File: src/rtl/hazard_scoreboard_unit.sv
// Per-register load scoreboard generating the ID-stage stall for N read ports.
// Optional stall statistics counters: HAZARD_STALL_STATS_EN.
module hazard_scoreboard_unit #(
  parameter int NREG       = 32,
  parameter int REG_W      = 5,
  parameter int NUM_RPORTS = 2,
  parameter int LOAD_LAT   = 1,
  parameter int CNT_W      = 4
) (
  input  logic                        clk,
  input  logic                        rst_n,
  input  logic [NUM_RPORTS*REG_W-1:0] i_ID_rnum,
  input  logic [NUM_RPORTS-1:0]       i_ID_ren,
  input  logic                        i_EX_memRead,
  input  logic [REG_W-1:0]            i_EX_wnum,
  input  logic                        i_EX_wen,
  input  logic                        i_mem_ready,
  input  logic                        i_flush,
  output logic                        o_stall,
  output logic [NREG-1:0]             o_pending,
  output logic                        o_busy
`ifdef HAZARD_STALL_STATS_EN
  ,
  output logic [31:0]                 o_stall_cycles,
  output logic [31:0]                 o_load_stalls
`endif
);

  localparam int PW = 2**REG_W;
  localparam logic [CNT_W-1:0] LAT_C = CNT_W'(LOAD_LAT);

  if (LOAD_LAT >= 2**CNT_W || NREG > 2**REG_W) begin : g_bad_cfg
    $error("hazard_scoreboard_unit: bad parameter set");
  end

  logic [CNT_W-1:0] cnt_q [NREG];
  logic [CNT_W-1:0] cnt_d [NREG];
  logic             ex_load;
  logic [PW-1:0]    pend_ext;

  assign ex_load = i_EX_memRead & i_EX_wen & (i_EX_wnum != '0);

  always_comb begin
    for (int r = 0; r < NREG; r++) begin
      cnt_d[r] = cnt_q[r];
      if (r == 0) begin
        cnt_d[r] = '0;
      end else if (i_flush) begin
        cnt_d[r] = '0;
      end else if (i_mem_ready) begin
        // a fresh load re-arms even if the old countdown is still draining
        if (ex_load && i_EX_wnum == REG_W'(r) && LOAD_LAT > 0)
          cnt_d[r] = LAT_C;
        else if (cnt_q[r] != '0)
          cnt_d[r] = cnt_q[r] - 1'b1;
      end
    end
  end

  always_ff @(posedge clk or negedge rst_n) begin
    if (!rst_n) begin
      for (int r = 0; r < NREG; r++) cnt_q[r] <= '0;
    end else begin
      for (int r = 0; r < NREG; r++) cnt_q[r] <= cnt_d[r];
    end
  end

  always_comb begin
    for (int r = 0; r < NREG; r++) o_pending[r] = (cnt_q[r] != '0);
  end

  assign o_busy   = |o_pending;
  assign pend_ext = PW'(o_pending);

  always_comb begin
    logic [REG_W-1:0] rn;
    rn      = '0;
    o_stall = 1'b0;
    for (int p = 0; p < NUM_RPORTS; p++) begin
      rn = i_ID_rnum[p*REG_W +: REG_W];
      if (i_ID_ren[p] && rn != '0 &&
          ((ex_load && i_EX_wnum == rn) || pend_ext[rn]))
        o_stall = 1'b1;
    end
  end

`ifdef HAZARD_STALL_STATS_EN
  logic [31:0] stall_cycles_q, stall_cycles_d;
  logic [31:0] load_stalls_q, load_stalls_d;
  logic        stall_prev_q, stall_prev_d;

  always_comb begin
    stall_cycles_d = stall_cycles_q;
    load_stalls_d  = load_stalls_q;
    stall_prev_d   = o_stall;
    if (o_stall && !i_flush && !(&stall_cycles_q))
      stall_cycles_d = stall_cycles_q + 32'd1;
    if (o_stall && !stall_prev_q && !(&load_stalls_q))
      load_stalls_d = load_stalls_q + 32'd1;
  end

  always_ff @(posedge clk or negedge rst_n) begin
    if (!rst_n) begin
      stall_cycles_q <= '0;
      load_stalls_q  <= '0;
      stall_prev_q   <= 1'b0;
    end else begin
      stall_cycles_q <= stall_cycles_d;
      load_stalls_q  <= load_stalls_d;
      stall_prev_q   <= stall_prev_d;
    end
  end

  assign o_stall_cycles = stall_cycles_q;
  assign o_load_stalls  = load_stalls_q;
`endif

endmodule
File: config.mk
export PLATFORM = asap7
export DESIGN_NAME = hazard_scoreboard_unit
export DESIGN_NICKNAME = d
export VERILOG_FILES = /design/src/rtl/hazard_scoreboard_unit.sv
export SDC_FILE = /design/constraint.sdc
export NUM_CORES = 1
export LEC_CHECK = 0
export BUFFER_PORTS_ARGS = -buffer_cell BUFx2_ASAP7_75t_R
export CAP_MARGIN = 20
export CORE_MARGIN = 1
export CORE_UTILIZATION = 35
export CORNER = BC
export DETAILED_ROUTE_END_ITERATION = 16
export GPL_ROUTABILITY_DRIVEN = 0
export GPL_TIMING_DRIVEN = 0
export PLACE_DENSITY = 0.52
export SYNTH_ARGS = -nofsm -noshare
export SYNTH_HDL_FRONTEND = slang
export SYNTH_SLANG_ARGS = --single-unit
File: constraint.sdc
# times in ps, capacitances in fF
create_clock -name clk -period 243 [get_ports clk]
set_input_delay 48.6 -clock clk [delete_from_list [all_inputs] [get_ports clk]]
set_output_delay 48.6 -clock clk [all_outputs]
set_load 2 [all_outputs]
==> results of run 1 <==
## routing by layer
metal | routed length, um | vias up | track usage
M7 | 0 | - | 0
M4 | 307 | 50 | 0.0259
M2 | 1450 | 5905 | 0.255
M3 | 1720 | 634 | 0.201
M6 | 0 | 0 | 0
M5 | 54 | 2 | 0.0171
M1 | - | 3661 | -
## worst max-delay path: stages, from the launching register on
cell,delay (ps)
DFFASRHQNx1,47
AND4x2,35
INVx4,7
OA21x2,17
OR4x1,25
AND4x1,12
OA211x2,25
OR4x1,29
BUFx3,17
## where the power goes
part | switching [uW] | leakage, uW | internal, uW
clock network | 326 | 0.00531 | 634
logic | 794 | 0.0642 | 782
registers | 105 | 0.0128 | 675
## kinds of logic after synthesis
group / count (synthesis)
and+or+nand+nor: 310
AOI/OAI and AO/OA: 300
other: 2
xor gates and xnor gates: 10
DFF: 124
buffers and inverters: 152
## final cells by class
type,count,area [um^2]
buffer,46,3.41
clock inverter,2,0.146
tap,134,3.91
multi-input combinational,620,64.0
sequential,124,47.0
fill,1807,184
clock buffer,30,5.58
inverter,105,4.80
tie,125,5.47
timing repair buffer,151,13.1
## cells in the final DEF (no fill, tap or decap), drive strengths merged
cell and count:
BUF 227, DFFASRHQN 124, TIEHI 124, INV 107
AO21 88, OA21 83, NOR2 49, AND3 47
AND4 46, NAND2 44, OAI21 43, OA211 33
AND2 30, OR2 28, OR4 25, OR3 25
OAI22 20, AND5 11, AO221 11, AOI21 11
XNOR2 10, AO32 7, NAND3 3, AOI22 2
OA221 2, OR5 2, TIELO 1
## final timing paths
kind / end / slack [ps] / cells after the start
setup / recovery: o_stall / -84 / 8
hold / removal: cnt_q[94] / 5 / 2
setup reg to reg: cnt_q[42] / 68 / 5
hold reg to reg: cnt_q[55] / 37 / 1
max in group asynchronous: cnt_q[50] / 158 / 3
min in group clk: cnt_q[105] / 21 / 4
## through the flow
stage	util	hold WS [ps]	cell area (um^2)	power, uW	TNS (ps)
final	0.445	4.57	147	3320	-154
after global routing	0.445	3.59	147	3420	-168
after CTS	0.431	6.39	143	3200	-166
after detailed placement	0.398	36.5	132	2130	-75.5
after global placement	0.396	35.8	131	2120	-65.9
after floorplan	-	31.7	123	1850	-3.93
## timing repair
action,CTS,global route
gates resized for setup,27,16
hold endpoints to repair,11,0
setup buffers,49,48
setup endpoints to repair,25,22
hold buffers,1,0
pin swaps,7,16
==> flow_summary.toml, run 1 <==
[global_routing]
grt-ovfl-total = 0
grt_max_degree = 56
grt_pass1_vias = 8575
grt_use_total = 0.102
grt_pass1_wl_um = 5090

[synthesis]
synth_commonest_cells = "DFFASRHQNx1 (124), INVx1 (102), AO21x1 (88), OA21x2 (83), NOR2x1 (49)"
avgSynthCellArea_um2 = 0.131
synth_compound_area_frac = 0.275
async_reset_ff_frac = 1.00
synth_area_leaders = "DFFASRHQNx1 (40%), OA21x2 (7.2%), AO21x1 (6.5%)"
synthAdderAreaFrac = 0
yosys_warnings = 1
synth_top_area_frac = 0.398
ys.flop_type = "DFFASRHQNx1"
syn_area_um2 = 118
yosysMostFrequentCell = "DFFASRHQNx1"
synth_xor_area_frac = 0.0136
synth-simple-area-share = 0.244
synth_cell_types = 32
syn_inst = 898
synth_top_area_cell = "DFFASRHQNx1"
synth_seq_cells = 124
ys_seq_area_frac = 0.398
synth_comb_area_leader = "compound AO/OA/AOI/OAI gates"

[sta]
finalSetupViolCount = 2
fmax_mhz = 3050
tightest_slew_ps = 129
slew_viol_final = 0
clock_skew_ps = 4.01
slew_headroom = 0.598
hold_viol = 0
grt_setup_unrepaired = "true"
worst_slack_ps = -84.4
finalCritPeriodShare = 1.35
min_period_ps = 327

[cells_and_area]
layoutNonFillerInstCount = 1337
syn2layout_area_growth_pct = 24.9
antenna_cells = 0
top_regs = "cnt_q: 124 flops"
largest_reg_flops = 124
final_nets = 1213
regMostFlops = "cnt_q"
drive_gt1_frac = 0.369

[die]
die_y_um = 20.4
ios = 57
coreArea_um2 = 331
dieArea_um2 = 415
core.rowCount = 67
initial_core_util = 0.356
die_w_um = 20.4

[critical_path]
required_ps = 194
cp.arrival_ps = 279
r2r-start = "cnt_q[41]"
path_max_fanout = 3
crit_start = "cnt_q[102]"
critical_path_class = "flip-flop to output port"
startpoint_type = "flip-flop"
end_kind = "output port"

[clock_network]
insertion_delay_ps = 65
cts_tree = "built"
cts_buffers = 17
clock-root-buffer = "BUFx4"
h-tree-depth = 4
clkTransAtPathRegs_ps = 13
cts_sinks = 124
clk_path_buf_depth = 2

[power_and_ir_drop]
power_density_mw_per_mm2 = 22500
vdd_drop_max_uv = 6180
p_leak_uw = 0.0823

[run_status]
violations = "negative setup slack"
status = "complete, but fails checks"

[worst_hold_path]
hp-class = "primary input to async pin"

[detailed_routing]
drt-pass1-iter-count = 4
wirelength_um = 3530
routedWlPerCell_um = 2.64
drtAntennaViolNets = 0
drc = 0
vias = 10300
viasPerCell = 7.67
initialDrtViolationCount = 231

[flow_run]
maxCapViolCount = 0

[place]
placedCellCount = 1208
pre_cts_ws_ps = -44.3
dp_hpwl_um = 2490
port-buffer-count = 51
(Power assumes the default switching activity.)
==> run 2, diff against run 1 <==
--- a/config.mk
+++ b/config.mk
@@ -7,13 +7,14 @@
 export LEC_CHECK = 0
 export BUFFER_PORTS_ARGS = -buffer_cell BUFx2_ASAP7_75t_R
 export CAP_MARGIN = 20
+export CORE_ASPECT_RATIO = 0.7
 export CORE_MARGIN = 1
 export CORE_UTILIZATION = 35
 export CORNER = BC
 export DETAILED_ROUTE_END_ITERATION = 16
 export GPL_ROUTABILITY_DRIVEN = 0
 export GPL_TIMING_DRIVEN = 0
-export PLACE_DENSITY = 0.52
+export PLACE_DENSITY = 0.5
 export SYNTH_ARGS = -nofsm -noshare
 export SYNTH_HDL_FRONTEND = slang
 export SYNTH_SLANG_ARGS = --single-unit
==> constraint.sdc (replaced) <==
# times in ps, capacitances in fF
create_clock -name clk -period 360 [get_ports clk]
set_input_delay 72 -clock clk [delete_from_list [all_inputs] [get_ports clk]]
set_output_delay 72 -clock clk [all_outputs]
set_load 2 [all_outputs]
==> run 2 against run 1 <==
The run now ends clean; non-clock buffer count down 53; largest cell class unchanged; worst hold slack gained 14 ps; setup slack gained 91 ps.
==> flow_summary.toml, run 2 (same netlist as run 1, synthesis figures left out) <==
[run_status]
status = "complete, no violations"

[power_and_ir_drop]
p_int_uw = 1410
power_density_mw_per_mm2 = 15900
clockPowerShare = 0.346
switching_power_uw = 856
pwr-share-comb = 0.414
switching_share = 0.377
p_leak_uw = 0.0755
vdd_drop_max_uv = 6620
p_seq_frac = 0.240

[detailed_routing]
drt-pass1-iter-count = 4
vias = 10200
routedWlPerCell_um = 2.88
viasPerCell = 8.07
drtAntennaViolNets = 0
initialDrtViolationCount = 280
drc = 0
wirelength_um = 3630

[cells_and_area]
regMostFlops = "cnt_q"
multi_input_area_um2 = 62.9
top_regs = "cnt_q: 124 flops"
drive_gt1_frac = 0.327
syn2layout_area_growth_pct = 20.4
most-common-layout-cells = "DFFASRHQNx1 (124), TIEHIx1 (124), INVx1 (98)"
antenna_cells = 0
largest_reg_flops = 124
final_nets = 1160
nFillCells = 1707
regArea_um2 = 47.0

[global_routing]
grt-ovfl-total = 0
grt_max_degree = 52
grt_pass1_vias = 8386
grt_use_total = 0.104
grt_pass1_wl_um = 5150

[place]
pre_cts_ws_ps = 17.3
dp_hpwl_um = 2590
port-buffer-count = 51

[critical_path]
slowest_stage = "DFFASRHQNx1"
required_ps = 288
crit_path_max_incr_delay_ps = 41
path_max_fanout = 7
critical_path_class = "flip-flop to output port"
cp_cell_sequence = "BUFx6f, AND4x2, BUFx3, AND3x1, AO21x1, OA21x2, OR4x1, AOI21x1, OR4x1, BUFx3"
startpoint_type = "flip-flop"
cp.arrival_ps = 282
end_kind = "output port"

[sta]
setup_tns_ps = 0
grt_setup_unrepaired = "false"
fmax_mhz = 2830
finalCritPeriodShare = 0.983
worst_slack_ps = 6.22
finalSetupViolCount = 0
min_period_ps = 354
slew_viol_final = 0
tightest_slew_ps = 119
slew_headroom = 0.629
hold_viol = 0
clock_skew_ps = 5.70

[die]
initial_core_util = 0.356
die_w_um = 24.0
ios = 57
core.rowCount = 56
die_y_um = 17.4
dieArea_um2 = 416
coreArea_um2 = 331

[clock_network]
h-tree-depth = 4
cts_hold_buf = 0
cts_sinks = 124
cts_buffers = 17
insertion_delay_ps = 61
clock-root-buffer = "BUFx8"
cts_tree = "built"
clkTransAtPathRegs_ps = 10
clk_path_buf_depth = 2

[flow_run]
maxCapViolCount = 0

[worst_hold_path]
hp-class = "primary input to async pin"
-- run 2: cell count changes in the layout (fill, tap and decap cells not counted), sizes merged --
cell and delta:
BUF -60, INV +7
-- run 2: path summary, 6_finish.rpt --
path	startpoint	slack, ps	depth (start not counted)	end
worst max register to register	cnt_q[16]	168	7	cnt_q[18]
worst min-delay path	rst_n	18	1	cnt_q[94]
worst max-delay path	cnt_q[100]	6	10	o_stall
min in group clk	cnt_q[27]	36	1	cnt_q[27]
worst min register to register	cnt_q[27]	36	1	cnt_q[27]
max in group asynchronous	rst_n	229	3	cnt_q[40]
-- run 2: cell type report --
| class | count | share of cell area |
|---|---|---|
| multi-input combinational | 620 | 0.442 |
| buffer | 47 | 0.0248 |
| inverter | 105 | 0.0332 |
| tie | 125 | 0.0385 |
| tap | 112 | 0.0230 |
| timing repair buffer | 97 | 0.0579 |
| clock buffer | 23 | 0.0448 |
| clock inverter | 9 | 0.00492 |
| sequential | 124 | 0.331 |
-- run 2: what timing repair did --
item / in CTS / in global routing
setup endpoints to repair: 1 / 2
pin swaps: 1 / 2
endpoints found under the hold margin: 0 / 0
gates resized for setup: 4 / 8
setup buffers: 14 / 30
-- run 2: routing by layer --
| metal | GRT usage | routed length, um | share of wire | vias to the layer above |
|---|---|---|---|---|
| M7 | 0 | 0 | 0 | - |
| M3 | 0.175 | 1520 | 0.42 | 677 |
| M6 | 0 | 0 | 0 | 0 |
| M4 | 0.0342 | 388 | 0.11 | 68 |
| M2 | 0.282 | 1640 | 0.45 | 5880 |
| M5 | 0.0233 | 79 | 0.022 | 2 |
| M1 | - | - | - | 3555 |
-- run 2: critical path: cells and delay by family (launching register included) --
kind,cells,cell delay (ps)
and+or+nand+nor,4,91
AOI/OAI and AO/OA,3,36
DFF,1,41
buffers and inverters,3,50
-- run 2: power groups by stage --
stage | Sequential (uW) | Clock, uW | Combinational [uW]
after CTS | 548 | 793 | 904
after floorplan | 550 | 0 | 696
after global routing | 550 | 814 | 978
final | 544 | 785 | 938
after detailed placement | 561 | 0 | 878
after global placement | 562 | 0 | 875
-- run 2: through the flow --
step                 util  cells  total power [uW]  hold WS [ps]  area [um^2]
floorplan               -   1021              1250          34.9          123
detailed placement  0.395   1186              1440          36.6          131
finish              0.429   1262              2270          18.1          142
CTS                 0.421   1232              2250          15.7          139
global placement    0.393   1184              1440          36.2          130
global route        0.429   1262              2340          17.2          142
==> run 3, diff against run 2 <==
==> config.mk (replaced) <==
export PLATFORM = asap7
export DESIGN_NAME = hazard_scoreboard_unit
export DESIGN_NICKNAME = d
export VERILOG_FILES = /design/src/rtl/hazard_scoreboard_unit.sv
export SDC_FILE = /design/constraint.sdc
export NUM_CORES = 1
export LEC_CHECK = 0
export CAP_MARGIN = 20
export CORE_ASPECT_RATIO = 0.7
export CORE_MARGIN = 1
export CORE_UTILIZATION = 60
export CORNER = BC
export DETAILED_ROUTE_END_ITERATION = 16
export DONT_BUFFER_PORTS = 1
export GPL_ROUTABILITY_DRIVEN = 0
export GPL_TIMING_DRIVEN = 0
export PLACE_DENSITY = 0.85
export SYNTH_ARGS = -nofsm -noshare
export SYNTH_HDL_FRONTEND = slang
export SYNTH_SLANG_ARGS = --single-unit
==> run 3 against run 2 <==
Critical endpoint unchanged; largest cell class unchanged; power decreased by 14%; fmax decreased by 0.21%; utilization increased by 25 points; clock skew decreased by 1.3 ps.
==> flow_summary.toml, run 3 (same netlist as run 1, synthesis figures left out) <==
[power_and_ir_drop]
p_leak_uw = 0.0662
p_int_uw = 1190
switching_power_uw = 771
power_density_mw_per_mm2 = 14800
clockPowerShare = 0.305
p_seq_frac = 0.282
switching_share = 0.394
vdd_drop_max_uv = 14600
power_uw = 1960
pwr-share-comb = 0.413

[global_routing]
grt_max_degree = 75
use_m3 = 0.256
grt_pass1_wl_um = 4540
grt-ovfl-total = 0
grt_pass1_vias = 8275
grt_use_m4 = 0.0578
m2_usage = 0.357
grt_use_total = 0.143
busiest_layer = "M2"

[sta]
hold_viol = 0
min_period_ps = 355
finalSetupViolCount = 0
fmax_mhz = 2820
slew_headroom = 0.373
slew_viol_final = 0
whs_ps = 1.91
finalCritPeriodShare = 0.985
clock_skew_ps = 4.40
grt_setup_unrepaired = "false"
tightest_slew_ps = 201
setup_tns_ps = 0

[detailed_routing]
routedWlPerCell_um = 2.65
drtAntennaViolNets = 0
initialDrtViolationCount = 328
viasPerCell = 8.49
drt-pass1-iter-count = 4
drc = 0
wirelength_um = 3040
vias = 9753

[die]
coreArea_um2 = 194
dieArea_um2 = 258
core.rowCount = 43
die_w_um = 18.8
initial_core_util = 0.609
ios = 57
die_y_um = 13.7

[clock_network]
cts_tree = "built"
clock-root-buffer = "BUFx4"
cts_sinks = 124
insertion_delay_ps = 65
cts_buffers = 17
h-tree-depth = 4
clk_path_buf_depth = 2
clkTransAtPathRegs_ps = 11

[cells_and_area]
top_regs = "cnt_q: 124 flops"
regMostFlops = "cnt_q"
most-common-layout-cells = "DFFASRHQNx1 (124), TIEHIx1 (124), INVx1 (101)"
regArea_um2 = 47.0
layoutNonFillerInstCount = 1149
largest_reg_flops = 124
final_nets = 1073
drive_gt1_frac = 0.264
antenna_cells = 0
multi_input_area_um2 = 62.8
syn2layout_area_growth_pct = 11.9
nFillCells = 1008

[place]
placedCellCount = 1107
port-buffer-count = 0
dp_hpwl_um = 2200

[critical_path]
r2r-start = "cnt_q[20]"
r2r_cells = 5
end_kind = "output port"
critical_path_class = "flip-flop to output port"
required_ps = 288
path_common_cell = "OR4x1"
crit_buf_inv = 1
crit_path_max_incr_delay_ps = 52
worstReg2RegEnd = "cnt_q[22]"
cp_num_cells = 7
cp_top_family = "simple AND/OR/NAND/NOR gates"
path_max_fanout = 5
cp.arrival_ps = 283
startpoint_type = "flip-flop"
rrSetupSlack_ps = 161
slowest_stage = "DFFASRHQNx1"
cp_cell_sequence = "AND4x2, INVx2, AND3x1, AO21x1, OR4x1, OA211x2, OR4x1"

[worst_hold_path]
hp-class = "primary input to async pin"

[flow_run]
maxCapViolCount = 0

[run_status]
status = "complete, no violations"
## run 3: cell types whose count changed in the layout (fill, tap and decap cells not counted), moves of 2 or more
cell     previous run  this run
AND4x1             40        44
BUFx10              0        16
AND4x2              6         2
BUFx12              2         4
BUFx2              94        49
BUFx3              48         9
BUFx16f            18         0
INVx1              98       101
INVx2               6         3
BUFx8               4         1
## run 3: timing repair
| action | CTS | global route |
|---|---|---|
| resized for setup | 0 | 2 |
| pin swaps | 0 | 0 |
| setup buffers | 1 | 7 |
| endpoints found under the hold margin | 51 | 2 |
| endpoints found under the setup margin | 1 | 1 |
| cloned | 0 | 0 |
| hold buffers | 1 | 1 |
## run 3: routing by layer
metal	wire, um	part of all wire	up-vias
M7	0	0	-
M6	7	0.0023	0
M5	120	0.039	5
M4	609	0.20	97
M3	1350	0.45	1021
M2	949	0.31	5249
M1	-	-	3381
## run 3: per-stage QoR
step	setup WS, ps	cell area [um^2]	utilization
3_3_place_gp	50.3	126	0.650
5_1_grt	0.138	132	0.682
2_1_floorplan	59.0	123	-
3_5_place_dp	49.8	126	0.650
6_report	5.47	132	0.682
4_1_cts	2.63	131	0.678
## run 3: power by group through the flow
stage / logic (uW) / clock network, uW / registers (uW)
3_3_place_gp: 771 / 0 / 560
4_1_cts: 790 / 597 / 555
2_1_floorplan: 696 / 0 / 550
6_report: 809 / 598 / 553
5_1_grt: 837 / 616 / 559
3_5_place_dp: 781 / 0 / 562
## run 3: worst max-delay path by stage
| stage | to | slack [ps] | from |
|---|---|---|---|
| 6_report | o_stall | 5 | cnt_q[114] |
| 4_1_cts | o_stall | 3 | cnt_q[80] |
| 2_1_floorplan | o_stall | 59 | i_ID_rnum[6] |
| 3_3_place_gp | o_stall | 50 | i_ID_rnum[6] |
| 3_5_place_dp | o_stall | 50 | i_ID_rnum[6] |
| 5_1_grt | o_stall | 0.1 | cnt_q[68] |
## run 3: final cells by class
type                            instances  share of cell area
Inverter                              105              0.0354
Multi-Input combinational cell        620               0.475
Tap cell                               86              0.0190
Timing Repair Buffer                   10             0.00640
Sequential cell                       124               0.356
Tie cell                              125              0.0414
Clock inverter                          8             0.00486
Clock buffer                           24              0.0350
Buffer                                 47              0.0266
